This run uses the ASAP7 PDK with modified .lib files. The gates' delay, capacitance and power values were changed, so the results differ from those of the original ASAP7. The other PDK files (.lef, .gds, wire RC) are unchanged.

--- config.mk ---
export PLATFORM = asap7
export DESIGN_NAME = serial_alu_gen
export DESIGN_NICKNAME = d
export VERILOG_FILES = /design/src/rtl/serial_alu_gen.sv
export SDC_FILE = /design/constraint.sdc
export NUM_CORES = 1
export LEC_CHECK = 0
export ABC_AREA = 1
export BC_NLDM_LIB_FILES = /design/modified/asap7sc7p5t_AO_RVT_FF_nldm_211120.lib /design/modified/asap7sc7p5t_INVBUF_RVT_FF_nldm_220122.lib /design/modified/asap7sc7p5t_OA_RVT_FF_nldm_211120.lib /design/modified/asap7sc7p5t_SIMPLE_RVT_FF_nldm_211120.lib /design/modified/asap7sc7p5t_SEQ_RVT_FF_nldm_220123.lib
export BUFFER_PORTS_ARGS = -buffer_cell BUFx2_ASAP7_75t_R
export CORE_ASPECT_RATIO = 0.75
export CORE_MARGIN = 0.5
export CORE_UTILIZATION = 69
export CORNER = BC
export CTS_BUF_LIST = BUFx2_ASAP7_75t_R
export CTS_CLUSTER_SIZE = 14
export DETAILED_ROUTE_END_ITERATION = 10
export PLACE_DENSITY_LB_ADDON = 0.05
export SLEW_MARGIN = 20
export SYNTH_ARGS = -nofsm -noshare
export SYNTH_HDL_FRONTEND = slang
export SYNTH_SLANG_ARGS = --single-unit
--- constraint.sdc ---
# times in ps, capacitances in fF
create_clock -name clk -period 1680 [get_ports clk]
set_input_delay 168 -clock clk [delete_from_list [all_inputs] [get_ports clk]]
set_output_delay 168 -clock clk [all_outputs]
set_load 2 [all_outputs]
--- src/rtl/serial_alu_gen.sv ---
// Bit-serial ALU with a small internal register file.
// One NSHIFT-bit digit per cycle, LSD first, over 1/2/4 chained registers.
module serial_alu_gen #(
  parameter int LOG2_NR   = 3,
  parameter int REG_BITS  = 8,
  parameter int NSHIFT    = 2,
  parameter int MAX_WORDS = 4,
  localparam int ND = MAX_WORDS * REG_BITS / NSHIFT,
  localparam int CW = (ND > 1) ? $clog2(ND) : 1
) (
  input  logic               clk,
  input  logic               reset,
  input  logic               start,
  input  logic [2:0]         op,
  input  logic [1:0]         words_sel,
  input  logic [LOG2_NR-1:0] reg1,
  input  logic [LOG2_NR-1:0] reg2,
  input  logic               ext_arg2,
  input  logic               write_en,
  input  logic [NSHIFT-1:0]  data_in,
  output logic [NSHIFT-1:0]  data_out,
  output logic               busy,
  output logic               done,
  output logic [CW-1:0]      digit_idx,
  output logic               flag_c,
  output logic               flag_v,
  output logic               flag_s,
  output logic               flag_z
);

  localparam int NR  = 1 << LOG2_NR;
  localparam int DPR = REG_BITS / NSHIFT;

  typedef enum logic [2:0] {
    OP_ADD, OP_SUB, OP_ADC, OP_SBC,
    OP_AND, OP_OR, OP_XOR, OP_MOV
  } op_e;

  logic               busy_q, busy_d;
  logic [CW-1:0]      cnt_q, cnt_d;
  op_e                op_q, op_d;
  logic [1:0]         ws_q, ws_d;
  logic [LOG2_NR-1:0] r1_q, r1_d;
  logic [LOG2_NR-1:0] r2_q, r2_d;
  logic               ext_q, ext_d;
  logic               we_q, we_d;
  logic               carry_q, carry_d;
  logic               z_q, z_d;
  logic               fc_q, fc_d;
  logic               fv_q, fv_d;
  logic               fs_q, fs_d;
  logic               fz_q, fz_d;
  logic [REG_BITS-1:0] regs_q [NR];
  logic [REG_BITS-1:0] regs_d [NR];

  logic [LOG2_NR-1:0] wmask, word, i1, i2;
  int                 off;
  logic [NSHIFT-1:0]  a, b, bx, res;
  logic [NSHIFT:0]    sum;
  logic               first, cin, c_msb, z_acc;
  logic [CW-1:0]      last;
  logic               accept;

  // Digit datapath: operand fetch, add/logic, carry and zero tracking
  always_comb begin
    wmask = LOG2_NR'((1 << ws_q) - 1);
    word  = LOG2_NR'(int'(cnt_q) / DPR);
    i1    = (r1_q & ~wmask) | (word & wmask);
    i2    = (r2_q & ~wmask) | (word & wmask);
    off   = (int'(cnt_q) % DPR) * NSHIFT;
    a     = regs_q[i1][off +: NSHIFT];
    b     = ext_q ? data_in : regs_q[i2][off +: NSHIFT];
    bx    = (op_q[0] && !op_q[2]) ? ~b : b;
    first = (cnt_q == '0);
    case (op_q)
      OP_ADD:  cin = first ? 1'b0 : carry_q;
      OP_SUB:  cin = first ? 1'b1 : carry_q;
      default: cin = first ? fc_q : carry_q;
    endcase
    sum   = {1'b0, a} + {1'b0, bx} + {{NSHIFT{1'b0}}, cin};
    c_msb = a[NSHIFT-1] ^ bx[NSHIFT-1] ^ sum[NSHIFT-1];
    unique case (op_q)
      OP_ADD, OP_SUB,
      OP_ADC, OP_SBC: res = sum[NSHIFT-1:0];
      OP_AND:         res = a & b;
      OP_OR:          res = a | b;
      OP_XOR:         res = a ^ b;
      OP_MOV:         res = b;
    endcase
    z_acc = (first | z_q) & (res == '0);
    last  = CW'((DPR << ws_q) - 1);
  end

  assign done      = busy_q && (cnt_q == last);
  assign busy      = busy_q;
  assign digit_idx = cnt_q;
  assign data_out  = busy_q ? res : '0;
  assign flag_c    = fc_q;
  assign flag_v    = fv_q;
  assign flag_s    = fs_q;
  assign flag_z    = fz_q;
  assign accept    = start && (!busy_q || done);

  // Issue handshake, digit counter, flags and register writeback
  always_comb begin
    busy_d  = busy_q;
    cnt_d   = cnt_q;
    op_d    = op_q;
    ws_d    = ws_q;
    r1_d    = r1_q;
    r2_d    = r2_q;
    ext_d   = ext_q;
    we_d    = we_q;
    carry_d = carry_q;
    z_d     = z_q;
    fc_d    = fc_q;
    fv_d    = fv_q;
    fs_d    = fs_q;
    fz_d    = fz_q;
    regs_d  = regs_q;
    if (busy_q) begin
      carry_d = sum[NSHIFT];
      z_d     = z_acc;
      if (we_q) regs_d[i1][off +: NSHIFT] = res;
    end
    if (done) begin
      if (!op_q[2]) begin
        fc_d = sum[NSHIFT];
        fv_d = c_msb ^ sum[NSHIFT];
      end
      if (op_q != OP_MOV) begin
        fs_d = res[NSHIFT-1];
        fz_d = z_acc;
      end
    end
    if (accept) begin
      busy_d = 1'b1;
      cnt_d  = '0;
      op_d   = op_e'(op);
      ws_d   = (words_sel == 2'd3) ? 2'd2 : words_sel;
      r1_d   = reg1;
      r2_d   = reg2;
      ext_d  = ext_arg2;
      we_d   = write_en;
    end else if (done) begin
      busy_d = 1'b0;
      cnt_d  = '0;
    end else if (busy_q) begin
      cnt_d  = cnt_q + 1'b1;
    end
  end

  // State registers; reset abandons any in-flight operation
  always_ff @(posedge clk or posedge reset) begin
    if (reset) begin
      busy_q  <= 1'b0;
      cnt_q   <= '0;
      op_q    <= OP_ADD;
      ws_q    <= '0;
      r1_q    <= '0;
      r2_q    <= '0;
      ext_q   <= 1'b0;
      we_q    <= 1'b0;
      carry_q <= 1'b0;
      z_q     <= 1'b0;
      fc_q    <= 1'b0;
      fv_q    <= 1'b0;
      fs_q    <= 1'b0;
      fz_q    <= 1'b0;
      for (int i = 0; i < NR; i++) regs_q[i] <= '0;
    end else begin
      busy_q  <= busy_d;
      cnt_q   <= cnt_d;
      op_q    <= op_d;
      ws_q    <= ws_d;
      r1_q    <= r1_d;
      r2_q    <= r2_d;
      ext_q   <= ext_d;
      we_q    <= we_d;
      carry_q <= carry_d;
      z_q     <= z_d;
      fc_q    <= fc_d;
      fv_q    <= fv_d;
      fs_q    <= fs_d;
      fz_q    <= fz_d;
      regs_q  <= regs_d;
    end
  end

endmodule

--- asap7_excerpts/config.mk ---
# Excerpt of asap7/config.mk
# The design's config.mk overrides what is set with ?=.
export DONT_USE_CELLS          = *x1p*_ASAP7* *xp*_ASAP7*
export DONT_USE_CELLS          += SDF* ICG*
export PLACE_DENSITY ?= 0.60
export MIN_ROUTING_LAYER       ?= M2
export MIN_CLK_ROUTING_LAYER   ?= M4
export MAX_ROUTING_LAYER       ?= M7
--- asap7_excerpts/tech.lef ---
# Excerpt of asap7/lef/asap7_tech_1x_201209.lef
LAYER M2
  TYPE ROUTING ;
  DIRECTION HORIZONTAL ;
  WIDTH 0.018 ;
  PITCH 0.045 0.036 ;
END M2
LAYER M3
  TYPE ROUTING ;
  DIRECTION VERTICAL ;
  PITCH 0.036 ;
  WIDTH 0.018 ;
END M3
LAYER M4
  TYPE ROUTING ;
  DIRECTION HORIZONTAL ;
  PITCH 0.048 ;
  WIDTH 0.024 ;
END M4
LAYER M5
  TYPE ROUTING ;
  DIRECTION VERTICAL ;
  PITCH 0.048 ;
  WIDTH 0.024 ;
END M5
LAYER M6
  TYPE ROUTING ;
  DIRECTION HORIZONTAL ;
  PITCH 0.064 ;
  WIDTH 0.032 ;
END M6
LAYER M7
  TYPE ROUTING ;
  DIRECTION VERTICAL ;
  PITCH 0.064 ;
  WIDTH 0.032 ;
  TYPE ROUTING ;
  DIRECTION VERTICAL ;
END M7
# Excerpt of asap7/lef/asap7sc7p5t_28_R_1x_220121a.lef
SITE asap7sc7p5t
  CLASS CORE ;
  SIZE 0.054 BY 0.270 ;
END asap7sc7p5t
--- asap7_excerpts/setRC.tcl ---
# Excerpt of asap7/setRC.tcl
# Resistance in kohm and capacitance in fF, per um of wire. Final timing uses extracted values instead.
set_layer_rc -layer M2 -resistance 4.62311E-02 -capacitance 1.84542E-01
set_layer_rc -layer M3 -resistance 3.63251E-02 -capacitance 1.53955E-01
set_layer_rc -layer M4 -resistance 2.03083E-02 -capacitance 1.89434E-01
set_layer_rc -layer M5 -resistance 1.93005E-02 -capacitance 1.71593E-01
set_layer_rc -layer M6 -resistance 1.18619E-02 -capacitance 1.76146E-01
set_layer_rc -layer M7 -resistance 1.25311E-02 -capacitance 1.47030E-01
set_wire_rc -signal -resistance 3.23151E-02 -capacitance 1.73323E-01
set_wire_rc -clock -resistance 5.13971E-02 -capacitance 1.44549E-01
--- asap7_excerpts/modified/cells.lib ---
/* modified .lib: these are not the original PDK's values */
/* An excerpt, not the whole library; the values are the modified ones that the flow read. It holds,
   for a selection of cell families, the type with the most instances after synthesis of the first
   run. It also covers part of the worst setup path after synthesis of the first run. Some of that
   path's arcs have their delay table, with only the index points near the path's slews and loads.
   Where several tables fit an arc's edges, the slowest sets its delay; tables that set no delay on
   this path are left out. The other tables are samples, cut to their first index points. All files
   have the units and conditions of the first. Everything else is left out. */
/* /design/modified/asap7sc7p5t_AO_RVT_FF_nldm_211120.lib (modified) */
library (asap7sc7p5t_AO_RVT_FF_nldm_211120) {
  delay_model : table_lookup;
  capacitive_load_unit (1,ff);
  leakage_power_unit : "1pW";
  time_unit : "1ps";
  voltage_unit : "1V";
  input_threshold_pct_fall : 50;
  input_threshold_pct_rise : 50;
  nom_voltage : 0.77;
  output_threshold_pct_fall : 50;
  output_threshold_pct_rise : 50;
  slew_lower_threshold_pct_fall : 10;
  slew_lower_threshold_pct_rise : 10;
  slew_upper_threshold_pct_fall : 90;
  slew_upper_threshold_pct_rise : 90;
  lu_table_template (delay_template_7x7_x1) {
    variable_1 : input_net_transition;
    variable_2 : total_output_net_capacitance;
  }
  cell (AO21x1_ASAP7_75t_R) {
    area : 0.08748;
    leakage_power () {
      value : 216.52;
    }
    pin (Y) {
      direction : output;
      function : "(A1 * A2) + (B)";
      timing () {
        related_pin : "A1";
        timing_sense : positive_unate;
        timing_type : combinational;
        cell_rise (delay_template_7x7_x1) {
          index_1 ("5, 10");
          index_2 ("0.72, 1.44, 2.88");
          values ( \
            "15.751, 18.6568, 23.8614", \
            "16.8726, 19.783, 24.9807" \
          );
        }
      }
    }
    pin (A1) {
      direction : input;
      capacitance : 0.830811;
    }
    pin (A2) {
      direction : input;
      capacitance : 0.849792;
    }
    pin (B) {
      direction : input;
      capacitance : 0.85018;
    }
  }
}
/* /design/modified/asap7sc7p5t_INVBUF_RVT_FF_nldm_220122.lib (modified) */
library (asap7sc7p5t_INVBUF_RVT_FF_nldm_211120) {
  lu_table_template (delay_template_7x7_x1) {
    variable_1 : input_net_transition;
    variable_2 : total_output_net_capacitance;
  }
  cell (BUFx12f_ASAP7_75t_R) {
    area : 0.26244;
    pin (Y) {
      direction : output;
      function : "A";
      timing () {
        related_pin : "A";
        timing_sense : positive_unate;
        timing_type : combinational;
        cell_rise (delay_template_7x7_x1) {
          index_1 ("20, 40, 80");
          index_2 ("5.76, 11.52, 23.04");
          values ( \
            "22.0896, 24.717, 29.233", \
            "26.8636, 29.5347, 34.1268", \
            "33.0165, 35.8298, 40.4862" \
          );
        }
      }
    }
    pin (A) {
      direction : input;
      capacitance : 3.20015;
    }
  }
  cell (BUFx2_ASAP7_75t_R) {
    area : 0.0729;
    leakage_power () {
      value : 167.869;
    }
    pin (Y) {
      direction : output;
      function : "A";
    }
    pin (A) {
      direction : input;
      capacitance : 0.709762;
    }
  }
  cell (INVx1_ASAP7_75t_R) {
    area : 0.04374;
    leakage_power () {
      value : 52.5121;
    }
    pin (Y) {
      direction : output;
      function : "!A";
    }
    pin (A) {
      direction : input;
      capacitance : 0.957202;
    }
  }
  cell (INVx5_ASAP7_75t_R) {
    area : 0.10206;
    pin (Y) {
      direction : output;
      function : "!A";
      timing () {
        related_pin : "A";
        timing_sense : negative_unate;
        timing_type : combinational;
        cell_fall (delay_template_7x7_x1) {
          index_1 ("20, 40");
          index_2 ("2.88, 5.76");
          values ( \
            "8.37852, 11.4549", \
            "10.4148, 14.5368" \
          );
        }
      }
    }
    pin (A) {
      direction : input;
      capacitance : 4.51979;
    }
  }
}
/* /design/modified/asap7sc7p5t_OA_RVT_FF_nldm_211120.lib (modified) */
library (asap7sc7p5t_OA_RVT_FF_nldm_211120) {
  lu_table_template (delay_template_7x7_x1) {
    variable_1 : input_net_transition;
    variable_2 : total_output_net_capacitance;
  }
  cell (OA21x2_ASAP7_75t_R) {
    area : 0.10206;
    leakage_power () {
      value : 152.727;
    }
    pin (Y) {
      direction : output;
      function : "(A1 * B) + (A2 * B)";
    }
    pin (A1) {
      direction : input;
      capacitance : 0.884251;
    }
    pin (A2) {
      direction : input;
      capacitance : 0.927341;
    }
    pin (B) {
      direction : input;
      capacitance : 0.909939;
    }
  }
  cell (OAI21x1_ASAP7_75t_R) {
    area : 0.11664;
    pin (Y) {
      direction : output;
      function : "(!A1 * !A2) + (!B)";
      timing () {
        related_pin : "B";
        timing_sense : negative_unate;
        timing_type : combinational;
        when : "(!A1 * A2)";
        cell_fall (delay_template_7x7_x1) {
          index_1 ("10, 20, 40");
          index_2 ("0.72, 1.44, 2.88, 5.76, 11.52, 23.04");
          values ( \
            "9.73014, 11.7091, 15.3721, 22.7049, 37.0939, 65.7445", \
            "12.0874, 14.6736, 19.0418, 26.484, 40.815, 69.487", \
            "15.1315, 18.5079, 24.1964, 33.524, 48.5353, 77.1306" \
          );
        }
      }
    }
    pin (A1) {
      direction : input;
      capacitance : 1.77207;
    }
    pin (A2) {
      direction : input;
      capacitance : 1.54286;
    }
    pin (B) {
      direction : input;
      capacitance : 1.97181;
    }
  }
}
/* /design/modified/asap7sc7p5t_SIMPLE_RVT_FF_nldm_211120.lib (modified) */
library (asap7sc7p5t_SIMPLE_RVT_FF_nldm_250407) {
  lu_table_template (delay_template_7x7) {
    variable_1 : input_net_transition;
    variable_2 : total_output_net_capacitance;
  }
  power_lut_template (power_template_7x7) {
    variable_1 : input_transition_time;
    variable_2 : total_output_net_capacitance;
  }
  cell (AND3x1_ASAP7_75t_R) {
    area : 0.08748;
    cell_leakage_power : 93.4993;
    leakage_power () {
      value : 93.4993;
    }
    pin (Y) {
      direction : output;
      function : "(A * B * C)";
      timing () {
        related_pin : "C";
        timing_sense : positive_unate;
        timing_type : combinational;
        cell_fall (delay_template_7x7) {
          index_1 ("10, 20");
          index_2 ("2.88, 5.76, 11.52");
          values ( \
            "17.2903, 23.5854, 36.0156", \
            "20.0205, 26.3187, 38.7574" \
          );
        }
      }
      internal_power () {
        related_pin : "C";
        rise_power (power_template_7x7) {
          index_1 ("5, 10");
          index_2 ("0.72, 1.44, 2.88");
          values ( \
            "0.329534, 0.338483, 0.349282", \
            "0.319817, 0.328669, 0.339502" \
          );
        }
      }
    }
    pin (A) {
      direction : input;
      capacitance : 0.816653;
    }
    pin (B) {
      direction : input;
      capacitance : 0.765559;
    }
    pin (C) {
      direction : input;
      capacitance : 0.806771;
    }
  }
  cell (FAx1_ASAP7_75t_R) {
    area : 0.20412;
    cell_leakage_power : 286.497;
    leakage_power () {
      value : 286.497;
    }
    pin (CON) {
      direction : output;
      function : "(!A * !B) + (!A * !CI) + (!B * !CI)";
    }
    pin (SN) {
      direction : output;
      function : "(A * B * !CI) + (A * !B * CI) + (!A * B * CI) + (!A * !B * !CI)";
      timing () {
        related_pin : "CON";
        timing_sense : negative_unate;
        timing_type : combinational_fall;
        when : "(A * B * !CI)";
        cell_fall (delay_template_7x7) {
          index_1 ("80, 160");
          index_2 ("0.72, 1.44");
          values ( \
            "23.0724, 30.1949", \
            "28.2035, 37.6284" \
          );
        }
      }
    }
    pin (A) {
      direction : input;
      capacitance : 2.59497;
    }
    pin (B) {
      direction : input;
      capacitance : 2.84731;
    }
    pin (CI) {
      direction : input;
      capacitance : 2.09714;
    }
  }
  cell (NAND2x1_ASAP7_75t_R) {
    area : 0.08748;
    cell_leakage_power : 131.441;
    leakage_power () {
      value : 131.441;
    }
    pin (Y) {
      direction : output;
      function : "(!A) + (!B)";
      timing () {
        related_pin : "A";
        timing_sense : negative_unate;
        timing_type : combinational;
        cell_rise (delay_template_7x7) {
          index_1 ("5, 10, 20, 40");
          index_2 ("0.72, 1.44");
          values ( \
            "7.83249, 9.85477", \
            "9.48792, 11.5223", \
            "12.4172, 14.8378", \
            "16.6574, 19.7683" \
          );
        }
      }
      internal_power () {
        related_pin : "B";
        rise_power (power_template_7x7) {
          index_1 ("5, 10");
          index_2 ("0.72, 1.44");
          values ( \
            "0.157985, 0.172729", \
            "0.144092, 0.156883" \
          );
        }
      }
    }
    pin (A) {
      direction : input;
      capacitance : 1.35951;
    }
    pin (B) {
      direction : input;
      capacitance : 1.36149;
    }
  }
  cell (NOR2x1_ASAP7_75t_R) {
    area : 0.08748;
    cell_leakage_power : 86.6998;
    leakage_power () {
      value : 86.6998;
    }
    pin (Y) {
      direction : output;
      function : "(!A * !B)";
      timing () {
        related_pin : "A";
        timing_sense : negative_unate;
        timing_type : combinational;
        cell_rise (delay_template_7x7) {
          index_1 ("5, 10, 20");
          index_2 ("0.72, 1.44");
          values ( \
            "9.74749, 12.4614", \
            "11.4984, 14.2988", \
            "13.754, 17.093" \
          );
        }
      }
    }
    pin (A) {
      direction : input;
      capacitance : 1.38359;
    }
    pin (B) {
      direction : input;
      capacitance : 1.40232;
    }
  }
  cell (OR2x2_ASAP7_75t_R) {
    area : 0.08748;
    cell_leakage_power : 131.363;
    leakage_power () {
      value : 131.363;
    }
    pin (Y) {
      direction : output;
      function : "(A) + (B)";
      timing () {
        related_pin : "A";
        timing_sense : positive_unate;
        timing_type : combinational;
        cell_fall (delay_template_7x7) {
          index_1 ("20, 40");
          index_2 ("2.88, 5.76, 11.52");
          values ( \
            "26.5466, 31.3801, 39.9176", \
            "30.7022, 35.6676, 44.2967" \
          );
        }
      }
    }
    pin (A) {
      direction : input;
      capacitance : 0.694684;
    }
    pin (B) {
      direction : input;
      capacitance : 0.692171;
    }
  }
  cell (TIEHIx1_ASAP7_75t_R) {
    area : 0.04374;
    cell_leakage_power : 1.3924;
    leakage_power () {
      value : 1.3924;
    }
    pin (H) {
      direction : output;
      function : "1";
    }
  }
  cell (XOR2x2_ASAP7_75t_R) {
    area : 0.16038;
    cell_leakage_power : 190.841;
    leakage_power () {
      value : 190.841;
    }
    pin (Y) {
      direction : output;
      function : "(A * !B) + (!A * B)";
      timing () {
        related_pin : "A";
        timing_sense : non_unate;
        timing_type : combinational;
        cell_rise (delay_template_7x7) {
          index_1 ("5, 10, 20");
          index_2 ("1.44, 2.88");
          values ( \
            "23.4709, 26.0977", \
            "24.9618, 27.5928", \
            "27.5547, 30.1879" \
          );
        }
      }
    }
    pin (A) {
      direction : input;
      capacitance : 1.40411;
    }
    pin (B) {
      direction : input;
      capacitance : 1.52525;
    }
  }
}
/* /design/modified/asap7sc7p5t_SEQ_RVT_FF_nldm_220123.lib (modified) */
library (asap7sc7p5t_SEQ_RVT_FF_nldm_220123) {
  lu_table_template (delay_template_7x7) {
    variable_1 : input_net_transition;
    variable_2 : total_output_net_capacitance;
  }
  power_lut_template (passive_power_template_7x1) {
    variable_1 : input_transition_time;
  }
  cell (DFFASRHQNx1_ASAP7_75t_R) {
    area : 0.37908;
    leakage_power () {
      value : 379.435;
    }
    pin (QN) {
      direction : output;
      function : "IQN";
      timing () {
        related_pin : "CLK";
        timing_sense : non_unate;
        timing_type : rising_edge;
        cell_rise (delay_template_7x7) {
          index_1 ("5, 10");
          index_2 ("0.72, 1.44, 2.88, 5.76");
          values ( \
            "37.3133, 40.8806, 46.7685, 56.5432", \
            "38.8436, 42.421, 48.3117, 58.0845" \
          );
        }
      }
    }
    pin (CLK) {
      direction : input;
      capacitance : 0.56353;
      internal_power () {
        when : "(!D * !RESETN * !SETN * !QN)";
        rise_power (passive_power_template_7x1) {
          index_1 ("5, 10");
          values ( \
            "0.170595, 0.168127" \
          );
        }
      }
    }
    pin (D) {
      direction : input;
      capacitance : 0.69824;
    }
    pin (RESETN) {
      direction : input;
      capacitance : 0.899258;
    }
    pin (SETN) {
      direction : input;
      capacitance : 1.3042;
    }
    ff (IQN,IQNN) {
      clear : "!SETN";
      clocked_on : "CLK";
      next_state : "!D";
      preset : "!RESETN";
    }
  }
}
The following results are with the modified .lib, not the original.
* Use of the excerpt's cells after synthesis of the first run
** Instances and area
- NAND2x1 :: count 154, area 13.472 µm²
- INVx1 :: count 127, area 5.555 µm²
- DFFASRHQNx1 :: count 88, area 33.359 µm²
- AND3x1 :: count 82, area 7.173 µm²
- OA21x2 :: count 67, area 6.838 µm²
- AO21x1 :: count 27, area 2.362 µm²
- OAI21x1 :: count 24, area 2.799 µm²
- BUFx2 :: count 17, area 1.239 µm²
- NOR2x1 :: count 16, area 1.400 µm²
- XOR2x2 :: count 5, area 0.802 µm²
- BUFx12f :: count 4, area 1.050 µm²
- FAx1 :: count 2, area 0.408 µm²
- INVx5 :: count 2, area 0.204 µm²
- OR2x2 :: count 2, area 0.175 µm²
- TIEHIx1 :: count 1, area 0.044 µm²
- types not in the excerpt (14) :: count 187, area 23.415 µm²
- total :: count 805, area 100.296 µm²

* Slew, load and delay along the worst setup path after synthesis of the first run
No wires, ideal clock.
** Launch
- Path kind :: register to output
- Launch clock arrival :: 0.0 ps
** Arc by arc
- DFFASRHQNx1 :: timing arc CLK->QN, edge in and out rise->rise, input slew 0.0 ps, output load 1.64 fF, cell delay 40.2 ps
- BUFx6f :: timing arc A->Y, edge in and out rise->rise, input slew 19.9 ps, output load 15.03 fF, cell delay 30.2 ps
- INVx5 :: timing arc A->Y, edge in and out rise->fall, input slew 26.2 ps, output load 5.14 fF, cell delay 11.7 ps
- NAND2x2 :: timing arc A->Y, edge in and out fall->rise, input slew 14.2 ps, output load 4.04 fF, cell delay 14.5 ps
- OAI21x1 :: timing arc B->Y, edge in and out rise->fall, input slew 19.9 ps, output load 12.83 fF, cell delay 44.0 ps
- INVx5 :: timing arc A->Y, edge in and out fall->rise, input slew 77.1 ps, output load 13.69 fF, cell delay 34.6 ps
- BUFx12f :: timing arc A->Y, edge in and out rise->rise, input slew 43.2 ps, output load 17.66 fF, cell delay 32.5 ps
- OAI21x1 :: timing arc B->Y, edge in and out rise->fall, input slew 20.8 ps, output load 1.68 fF, cell delay 15.6 ps
- NAND3x1 :: timing arc B->Y, edge in and out fall->rise, input slew 19.1 ps, output load 1.78 fF, cell delay 17.0 ps
- NAND3x1 :: timing arc A->Y, edge in and out rise->fall, input slew 22.9 ps, output load 0.79 fF, cell delay 8.3 ps
- AND3x1 :: timing arc C->Y, edge in and out fall->fall, input slew 15.0 ps, output load 2.98 fF, cell delay 18.9 ps
- NAND2x1 :: timing arc A->Y, edge in and out fall->rise, input slew 15.6 ps, output load 1.36 fF, cell delay 13.1 ps
- NAND2x1 :: timing arc B->Y, edge in and out rise->fall, input slew 17.8 ps, output load 2.81 fF, cell delay 13.2 ps
- XOR2x2 :: timing arc A->Y, edge in and out fall->rise, input slew 17.7 ps, output load 2.84 fF, cell delay 29.5 ps
- FAx1 :: timing arc B->CON, edge in and out rise->fall, input slew 13.2 ps, output load 4.14 fF, cell delay 38.3 ps
- FAx1 :: timing arc B->CON, edge in and out fall->rise, input slew 64.2 ps, output load 4.26 fF, cell delay 68.6 ps
- FAx1 :: timing arc CON->SN, edge in and out rise->fall, input slew 95.7 ps, output load 0.69 fF, cell delay 23.8 ps
- OR2x2 :: timing arc A->Y, edge in and out fall->fall, input slew 36.7 ps, output load 3.93 fF, cell delay 31.8 ps
- NAND3x2 :: timing arc C->Y, edge in and out fall->rise, input slew 17.3 ps, output load 13.05 fF, cell delay 31.6 ps
- BUFx12f :: timing arc A->Y, edge in and out rise->rise, input slew 51.0 ps, output load 8.56 fF, cell delay 29.9 ps
- AND2x2 :: timing arc A->Y, edge in and out rise->rise, input slew 13.8 ps, output load 2.00 fF, cell delay 16.1 ps
** End of the path
- Data arrival time :: 563.4 ps
- Data required time :: 1512.0 ps
- Slack :: 948.6 ps

The following results are with the modified .lib, not the original.
==> results by group, run 1 <==
Run status
  – Outcome: completed

Worst setup path
  – Cell with the largest stage delay on the worst path: INVx2
  – Worst reg-to-reg setup slack: 806 ps
  – Critical register-to-register path endpoint: regs_q[3]
  – Crit Reg-Reg Startpoint: ws_q[1]
  – Worst-case reg-to-reg path depth: 17
  – WP buf/inv: 3
  – Setup Crit Path Kind: register to output pin
  – Launching instance or port of the critical path: ws_q[1]
  – Required time of the worst setup path: 1512 ps
  – Setup crit end kind: output pin
  – Worst setup path endpoint: data_out[1]
  – Critical-path maximum fanout: 38
  – Number of logic stages on the critical path including buffering: 18
  – Max stage delay on crit path: 136 ps
  – Startpoint type of the worst setup path: register
  – Cells along the critical path: NAND2x2 > NAND2x2 > NAND2x2 > INVx2 > AND2x2 > NAND2x1 > AND2x2 > NAND2x1 > OAI21x1 > AND2x2 > NAND2x2 > INVx2 > FAx1 > FAx1 > OR2x2 > NAND3x2 > AND2x2 > BUFx2
  – Category of cells accounting for the largest share of critical-path delay: simple AND/OR/NAND/NOR gates
  – Arrival time at the worst endpoint: 935 ps

STA
  – Setup repair after global routing missed its margin: false
  – Period utilization: 65.63%
  – # setup viols final: 0
  – Actual slew at the worst max-slew pin: 217.6 ps
  – Hold Fails Final Rpt: 0
  – Achievable Freq: 906.9 MHz
  – Min Tclk post-route: 1103 ps
  – Worst slew margin relative to its limit: 32.01%
  – Max Clock Skew: 8.355 ps
  – Number of max-slew violations in the final report: 0
  – Least setup slack across all paths after layout: 577.4 ps
  – Post-Route Setup TNS: 0 ps

Worst hold path
  – Class of the worst hold path: register to register

Route
  – Wire length after detailed routing: 1992 um
  – Detailed-route via count: 7089
  – Drt pass-1 iters: 6
  – Detail Route Antenna Nets: 0
  – Via density per instance: 7.234
  – DRC violation total after the first TritonRoute iteration: 179
  – Routed wirelength normalized by instance count: 2.033 um
  – Count of unresolved DRC violations after routing: 0

Synthesis
  – Synth Instances: 805
  – Post-Synthesis Mean Instance Area: 0.1246 um2
  – Post-synthesis sequential area ratio: 33.26%
  – Cell type with the highest aggregate area in the netlist: DFFASRHQNx1
  – Netlist Area Pre-Place: 100.3 um2
  – Cells taking the most area after synthesis: DFFASRHQNx1, NAND2x1, NAND3x1
  – Number of synthesized register bits: 88
  – Top cells by instance count after synthesis: NAND2x1, INVx1, DFFASRHQNx1
  – Async SR Flop Fraction: 100.0%
  – Most instantiated flip-flop cell in the synthesis netlist: DFFASRHQNx1
  – Number of distinct library cells after synthesis: 29
  – Area fraction of the dominant cell type after synthesis: 33.26%
  – Yosys warns: 1
  – Most frequent cell after synthesis: NAND2x1

Clocking
  – TritonCTS clock tree: built
  – Total clock buffers created by CTS: 9
  – H-Tree Depth: 3
  – Clock tree buffer depth: 2
  – Clk Latency, worst-skew pair: 81 ps
  – Clock input transition at the sequential cells of the worst setup and hold paths: 48 ps
  – Resized cells post-CTS: 0
  – Clock net sink count: 88
  – Buffers inserted during post-CTS setup optimization: 0
  – Root Driver: BUFx2
  – Hold buffers post-CTS: 0

Floorplan
  – Site row count: 38
  – Overall die area: 170.7 um2
  – Core Area: 142.4 um2
  – Starting density of the core: 70.44%
  – Height of the chip: 11.44 um
  – I/O pins: 30
  – Horizontal die dimension: 14.92 um

Finish
  – Fraction of layout instances using a drive strength above 1: 23.34%
  – Final #Nets: 919
  – Design Area, Final: 106.0 um2
  – Total inserted antenna cells: 0
  – Synthesis-to-finish area growth: 5.713%

Placed design
  – Pre-CTS worst setup slack: 680.4 ps
  – Number of buffer cells added on primary ports: 29
  – DP Wirelength: 1444 um
  – Cell Area, Placed: 104.9 um2
  – Last weighted congestion value of the routability-driven placer: 0.6072

GRT
  – Sum of overflow across all layers after global routing: 0
  – Global-route wire length before repair: 3194 um
  – Number of global-route vias before repair: 6448
  – Largest net degree at the start of global routing: 46
  – Global Route Usage Sum: 14.56%

Flow run
  – Maximum capacitance violations: 0
## stage by stage
| step | instances | hold WS, ps | utilization, % |
|---|---|---|---|
| detailed placement | 964 | 54.81 | 73.66 |
| floorplan | 892 | 52.45 | - |
| global placement | 964 | 54.47 | 73.66 |
| finish | 980 | 55.79 | 74.46 |
| CTS | 980 | 55.88 | 74.46 |
| global route | 980 | 57.75 | 74.46 |
## worst register-to-register path, delay by kind of cell (launching register included)
| kind | cells | stage delay [ps] |
|---|---|---|
| AND/OR/NAND/NOR | 11 | 396 |
| flip-flops | 1 | 91 |
| adder cells (fa/ha/maj) | 2 | 141 |
| AO/OA/AOI/OAI | 2 | 70 |
| buffers and inverters | 2 | 161 |
## worst min path at each step
stage	start	to	slack (ps)	depth (start not counted)
3_3_place_gp	z_q	z_q	54	3
5_1_grt	regs_q[56]	regs_q[56]	58	2
2_1_floorplan	z_q	z_q	52	3
6_report	z_q	z_q	56	3
4_1_cts	regs_q[62]	regs_q[62]	56	2
3_5_place_dp	regs_q[62]	regs_q[62]	55	2
## layout make-up
class / instances / area (um2)
Sequential cell: 88 / 33.36
Clock buffer: 11 / 0.8019
Multi-Input combinational cell: 547 / 57.07
Fill cell: 774 / 36.36
Inverter: 133 / 6.022
Timing Repair Buffer: 32 / 2.377
Tap cell: 76 / 2.216
Clock inverter: 5 / 0.3353
Tie cell: 88 / 3.849
## metal layers
| layer | wire length (um) | GRT usage (%) | vias to the layer above |
|---|---|---|---|
| M1 | - | - | 2634 |
| M2 | 764 | 37.63 | 3886 |
| M3 | 962 | 27.90 | 518 |
| M4 | 226 | 3.343 | 51 |
| M5 | 38 | 2.929 | 0 |
| M6 | 0 | 0 | 0 |
| M7 | 0 | 0 | - |
## cells in the final DEF, fill, tap and decap left out, types with 2 or more instances in the layout
cell type      n
OAI21x1       24
BUFx2         40
XNOR2x2        2
AND2x2        70
NAND3x1       78
AO21x1        27
TIEHIx1       88
NAND3x2        2
AND3x1        82
NAND2x2        8
DFFASRHQNx1   88
INVx2          7
XOR2x2         5
NAND2x1      154
INVx1        126
FAx1           2
NOR2x1        16
BUFx3          3
INVx3          2
AOI21x1        5
OR2x2          2
INVx5          2
OA21x2        67
## logic make-up after synthesis
kind of cell	synth area share, %
buffers and inverters	9.798
adders and majority gates	0.4070
and+or+nand+nor	42.58
AOI/OAI and AO/OA	12.79
other	0.04361
xor gates and xnor gates	1.119
DFF	33.26
## registers in the layout, summed over array words and instances (netlist names)
name and count:
regs_q 64, carry_q 1, we_q 1, flag_s 1
digit_idx 4, flag_z 1, ext_q 1, op_q 3
ws_q 2, r2_q 3, flag_c 1, busy 1
flag_v 1, z_q 1, r1_q 3
Power of run 1 is not shown: default switching activity piles up to over one toggle a cycle in this logic, so the estimate is an artifact.
==> run 2: changes to the inputs <==
--- a/config.mk
+++ b/config.mk
@@ -10,7 +10,7 @@
 export BUFFER_PORTS_ARGS = -buffer_cell BUFx2_ASAP7_75t_R
 export CORE_ASPECT_RATIO = 0.75
 export CORE_MARGIN = 0.5
-export CORE_UTILIZATION = 69
+export CORE_UTILIZATION = 58
 export CORNER = BC
 export CTS_BUF_LIST = BUFx2_ASAP7_75t_R
 export CTS_CLUSTER_SIZE = 14
==> constraint.sdc (replaced) <==
# times in ps, capacitances in fF
create_clock -name clk -period 972 [get_ports clk]
set_input_delay 97.2 -clock clk [delete_from_list [all_inputs] [get_ports clk]]
set_output_delay 97.2 -clock clk [all_outputs]
set_load 2 [all_outputs]
The following results are with the modified .lib, not the original.
==> run 2 against run 1 <==
Global-route usage shrank 2.0 points. First-iteration DRC count fell by 33%. Die area rose by 17%. Cell count is 1.0% higher. Hold slack got worse by 24 ps.
==> results by group, run 2 (same netlist as run 1, synthesis figures left out) <==
Run status
  – Outcome: completed

Finish
  – Largest register by flop count: regs_q
  – Most frequent cells in the layout: NAND2x1, INVx1, DFFASRHQNx1, TIEHIx1, AND3x1
  – # fillers: 967
  – Synthesis-to-finish area growth: 6.120%
  – Most common cell after layout, fill and taps aside: NAND2x1
  – Final #Nets: 921
  – Number of flip-flops under the largest register name: 64
  – Total inserted antenna cells: 0
  – Fraction of layout instances using a drive strength above 1: 23.51%

Route
  – DRC violation total after the first TritonRoute iteration: 120
  – Uppermost metal layer occupied by signal nets: M5
  – Detailed-routed wire length on M3: 952 um
  – Detailed-route via count: 7058
  – Routed length on M2: 877 um
  – Detail Route Antenna Nets: 0
  – Via density per instance: 7.129
  – Wire length after detailed routing: 2024 um
  – M4 wire length: 171 um
  – Drt pass-1 iters: 4
  – Routed wirelength normalized by instance count: 2.044 um
  – Count of unresolved DRC violations after routing: 0

STA
  – Min Tclk post-route: 913.1 ps
  – Number of max-slew violations in the final report: 0
  – Setup repair after global routing missed its margin: false
  – Post-Route Setup TNS: 0 ps
  – Max Clock Skew: 8.953 ps
  – Actual slew at the worst max-slew pin: 252.1 ps
  – Worst slew margin relative to its limit: 21.23%
  – Period utilization: 93.94%
  – # setup viols final: 0
  – Achievable Freq: 1095 MHz
  – Hold Fails Final Rpt: 0

Placed design
  – Last weighted congestion value of the routability-driven placer: 0.6048
  – DP Wirelength: 1432 um
  – Number of buffer cells added on primary ports: 29

Worst hold path
  – Hold depth: 2
  – Worst Hold Launch: words_sel[0]
  – Class of the worst hold path: input pin to register

Worst setup path
  – Setup Crit Path Kind: register to output pin
  – Worst-case reg-to-reg path depth: 18
  – Crit Reg-Reg Startpoint: ws_q[1]
  – Launching instance or port of the critical path: ws_q[1]
  – Worst reg-to-reg setup slack: 140 ps
  – Setup crit end kind: output pin
  – Critical-path maximum fanout: 38
  – Required time of the worst setup path: 875 ps
  – Arrival time at the worst endpoint: 816 ps
  – Startpoint type of the worst setup path: register

Floorplan
  – Horizontal die dimension: 16.18 um
  – Core Area: 171.5 um2
  – Overall die area: 200.5 um2
  – Height of the chip: 12.39 um
  – Starting density of the core: 58.49%
  – Site row count: 42
  – I/O pins: 30

GRT
  – Global Route Usage Sum: 12.58%
  – Largest net degree at the start of global routing: 47
  – Sum of overflow across all layers after global routing: 0
  – Global-route wire length before repair: 3178 um
  – Number of global-route vias before repair: 6285

Clocking
  – TritonCTS clock tree: built
  – Resized cells post-CTS: 0
  – Clock input transition at the sequential cells of the worst setup and hold paths: 50 ps
  – Clock tree buffer depth: 2
  – Clock net sink count: 88
  – Buffers inserted during post-CTS setup optimization: 0
  – Root Driver: BUFx2
  – Hold buffers post-CTS: 0
  – Clk Latency, worst-skew pair: 81 ps
  – Total clock buffers created by CTS: 9
  – H-Tree Depth: 3

Flow run
  – Maximum capacitance violations: 0
run 2: final timing paths:
path                               endpoint
worst min-delay path                ws_q[0]
worst max-delay path            data_out[1]
worst min register to register          z_q
worst max register to register   regs_q[43]
max in group asynchronous        regs_q[20]
min in group asynchronous           r1_q[0]
run 2: metrics by stage:
| step | instance area [um2] | cells | hold WS, ps | utilization, % | setup WS [ps] |
|---|---|---|---|---|---|
| floorplan | 104.1 | 892 | 52.45 | - | 311.4 |
| global placement | 105.3 | 974 | 54.65 | 61.41 | 169.7 |
| detailed placement | 105.3 | 974 | 54.74 | 61.41 | 157.5 |
| CTS | 106.4 | 990 | 29.58 | 62.07 | 66.23 |
| global route | 106.4 | 990 | 24.05 | 62.07 | 32.27 |
| finish | 106.4 | 990 | 31.77 | 62.07 | 58.89 |
run 2: area by class of cell:
class | instances | area [um2] | share of cell area [%]
clock buffer | 11 | 0.8019 | 0.7534
clock inverter | 5 | 0.3353 | 0.3151
inverter | 133 | 6.022 | 5.658
multi-input combinational | 547 | 57.07 | 53.62
sequential | 88 | 33.36 | 31.34
tap | 84 | 2.449 | 2.301
tie | 88 | 3.849 | 3.616
timing repair buffer | 34 | 2.552 | 2.397
run 2: critical path: stages, from the launching register on:
cell         delay [ps]
DFFASRHQNx1          91
NAND2x2              32
NAND2x2              50
NAND2x2              71
INVx2               106
AND2x2               48
NAND2x1              11
AND2x2               15
NAND2x1               8
OAI21x1              11
AND2x2               21
NAND2x2              11
INVx2                15
FAx1                 40
FAx1                 98
OR2x2                32
NAND3x2              17
AND2x2               15
BUFx2                21
run 2: per-layer routing:
| layer | GRT usage (%) | vias to the layer above |
|---|---|---|
| M1 | - | 2638 |
| M2 | 33.35 | 4013 |
| M3 | 23.98 | 370 |
| M4 | 2.969 | 37 |
| M5 | 1.338 | 0 |
| M6 | 0 | 0 |
| M7 | 0 | - |
Power of run 2 is left out for the same reason.
==> run 3: changes to the inputs <==
--- a/config.mk
+++ b/config.mk
@@ -5,12 +5,11 @@
 export SDC_FILE = /design/constraint.sdc
 export NUM_CORES = 1
 export LEC_CHECK = 0
-export ABC_AREA = 1
 export BC_NLDM_LIB_FILES = /design/modified/asap7sc7p5t_AO_RVT_FF_nldm_211120.lib /design/modified/asap7sc7p5t_INVBUF_RVT_FF_nldm_220122.lib /design/modified/asap7sc7p5t_OA_RVT_FF_nldm_211120.lib /design/modified/asap7sc7p5t_SIMPLE_RVT_FF_nldm_211120.lib /design/modified/asap7sc7p5t_SEQ_RVT_FF_nldm_220123.lib
 export BUFFER_PORTS_ARGS = -buffer_cell BUFx2_ASAP7_75t_R
 export CORE_ASPECT_RATIO = 0.75
 export CORE_MARGIN = 0.5
-export CORE_UTILIZATION = 58
+export CORE_UTILIZATION = 57
 export CORNER = BC
 export CTS_BUF_LIST = BUFx2_ASAP7_75t_R
 export CTS_CLUSTER_SIZE = 14
The following results are with the modified .lib, not the original.
==> run 3 against run 2 <==
Design area decreased by 12%. Cell count decreased by 19%. Flip-flop and latch count unchanged. Via count decreased by 6.1%. Synthesized area decreased by 11%. Critical path depth decreased by 5. Global-route usage increased by 0.69 points. Maximum frequency increased by 4.0%. Clock skew increased by 0.26 ps. Die area decreased by 8.9%.
==> results by group, run 3 <==
Run status
  – Outcome: completed

Worst setup path
  – Critical-path maximum fanout: 25
  – Startpoint type of the worst setup path: register
  – Critical register-to-register path endpoint: regs_q[1]
  – Crit Reg-Reg Startpoint: ws_q[1]
  – Setup crit end kind: output pin
  – Arrival time at the worst endpoint: 780 ps
  – Worst reg-to-reg setup slack: 209 ps
  – Worst-case reg-to-reg path depth: 13
  – Required time of the worst setup path: 875 ps
  – Setup Crit Path Kind: register to output pin

Clocking
  – Root Driver: BUFx2
  – Clock input transition at the sequential cells of the worst setup and hold paths: 50 ps
  – Buffers inserted during post-CTS setup optimization: 0
  – Total clock buffers created by CTS: 9
  – Resized cells post-CTS: 0
  – TritonCTS clock tree: built
  – Clock tree buffer depth: 2
  – Clock net sink count: 88
  – Clk Latency, worst-skew pair: 81 ps
  – Hold buffers post-CTS: 0
  – H-Tree Depth: 3

Route
  – Routed wirelength normalized by instance count: 2.502 um
  – Count of unresolved DRC violations after routing: 0
  – DRC violation total after the first TritonRoute iteration: 190
  – Wire length after detailed routing: 1994 um
  – Drt pass-1 iters: 4
  – Detailed-route via count: 6624
  – Detail Route Antenna Nets: 0
  – Via density per instance: 8.311

Synthesis
  – Top cells by instance count after synthesis: NAND2x1, DFFASRHQNx1, OA21x2
  – Number of synthesized register bits: 88
  – Simple-Gate Fraction of Synth Area: 25.20%
  – Netlist Area Pre-Place: 89.10 um2
  – Most frequent cell after synthesis: NAND2x1
  – Cell type with the highest aggregate area in the netlist: DFFASRHQNx1
  – Synthesized-area fraction occupied by ao, oa, aoi and oai cells: 28.54%
  – Async SR Flop Fraction: 100.0%
  – Number of distinct library cells after synthesis: 48
  – Post-synthesis xor/xnor area fraction: 1.080%
  – Yosys warns: 1
  – Area fraction of the dominant cell type after synthesis: 37.44%
  – Post-synthesis sequential area ratio: 37.44%
  – Post-Synthesis Mean Instance Area: 0.1408 um2
  – Cells taking the most area after synthesis: DFFASRHQNx1, NAND2x1, OA21x2
  – Synth Instances: 633
  – Main combinational cell family by area after synthesis: compound AO/OA/AOI/OAI gates
  – Most instantiated flip-flop cell in the synthesis netlist: DFFASRHQNx1
  – Adder-cell area share of the yosys netlist: 0.4582%

Floorplan
  – I/O pins: 30
  – Starting density of the core: 58.91%
  – Horizontal die dimension: 15.44 um
  – Core Area: 151.3 um2
  – Site row count: 39
  – Height of the chip: 11.83 um
  – Overall die area: 182.6 um2

Placed design
  – Last weighted congestion value of the routability-driven placer: 0.5968
  – Cell Area, Placed: 92.70 um2
  – Number of buffer cells added on primary ports: 29
  – DP Wirelength: 1456 um

GRT
  – Sum of overflow across all layers after global routing: 0
  – Number of global-route vias before repair: 5704
  – Largest net degree at the start of global routing: 52
  – Global Route Usage Sum: 13.28%
  – Global-route wire length before repair: 3056 um

Finish
  – Most frequent cells in the layout: NAND2x1, DFFASRHQNx1, TIEHIx1, OA21x2, BUFx2
  – Most common cell after layout, fill and taps aside: NAND2x1
  – End-of-flow core utilization: 62.01%
  – Largest register by flop count: regs_q
  – Design Area, Final: 93.79 um2
  – Synthesis-to-finish area growth: 5.270%
  – Total inserted antenna cells: 0
  – Fraction of layout instances using a drive strength above 1: 29.76%
  – Final #Nets: 734
  – Number of flip-flops under the largest register name: 64

STA
  – Number of max-slew violations in the final report: 0
  – Hold_ws: 35.07 ps
  – # setup viols final: 0
  – Achievable Freq: 1139 MHz
  – Hold Fails Final Rpt: 0
  – Worst slew margin relative to its limit: 28.79%
  – Post-Route Setup TNS: 0 ps
  – Max Clock Skew: 9.217 ps
  – Actual slew at the worst max-slew pin: 227.9 ps
  – Period utilization: 90.30%
  – Setup repair after global routing missed its margin: false
  – Min Tclk post-route: 877.7 ps

Worst hold path
  – Worst Hold Launch: reg2[2]
  – Worst Hold End: r2_q[2]
  – Class of the worst hold path: input pin to register
  – Hold depth: 2

Flow run
  – Maximum capacitance violations: 0
-- run 3: changes by cell type after synthesis, sizes merged, moves of 25 or more --
cell	before	now
INV	133	30
NAND3	80	1
AND3	82	24
NAND2	162	104
AND2	70	16
OR3	0	35
OA211	0	25
-- run 3: how the worst max path moves through the flow --
| stage | startpoint | end |
|---|---|---|
| after floorplan | ws_q[1] | data_out[0] |
| final | ws_q[1] | data_out[1] |
| after global placement | ws_q[1] | data_out[1] |
| after global routing | ws_q[1] | data_out[1] |
| after CTS | ws_q[1] | data_out[1] |
| after detailed placement | ws_q[1] | data_out[1] |
-- run 3: cell families (layout without fill, tap and decap cells) --
| family | after synthesis | in the layout |
|---|---|---|
| flops | 88 | 88 |
| xor+xnor | 6 | 6 |
| fa+ha+maj | 2 | 2 |
| simple gates | 242 | 242 |
| other cells | 1 | 88 |
| compound gates | 214 | 214 |
| buf+inv | 80 | 79 |
-- run 3: through the flow --
step	setup slack (ps)	cells
5_1_grt	64.21	797
3_3_place_gp	201.1	779
6_report	94.32	797
2_1_floorplan	369.2	720
4_1_cts	97.78	797
3_5_place_dp	187.6	781
-- run 3: routing by layer --
metal  wire length (um)  global-route usage, %  vias up
M1                    -                      -     2324
M4                  246                  3.299       68
M2                  788                  35.03     3663
M7                    0                      0        -
M5                   47                  2.548        2
M6                    0                      0        0
M3                  911                  24.60      567
-- run 3: worst max-delay path: stages, from the launching register on --
cell	delay (ps)
DFFASRHQNx1	104
NAND3x2	66
OAI21x1	108
BUFx3	67
NAND2x1	14
AO21x1	26
AOI221x1	23
AO32x1	43
XNOR2x2	26
FAx1	48
FAx1	106
NAND2x1	22
AND3x1	17
BUFx2	22
-- run 3: layout make-up --
cell class | instances | area (um2)
clock buffer | 10 | 0.7290
clock inverter | 6 | 0.3645
fill | 803 | 57.46
inverter | 30 | 1.385
multi-input combinational | 464 | 49.25
sequential | 88 | 33.36
tap | 78 | 2.274
tie | 88 | 3.849
timing repair buffer | 33 | 2.581
Power of run 3 is left out for the same reason.
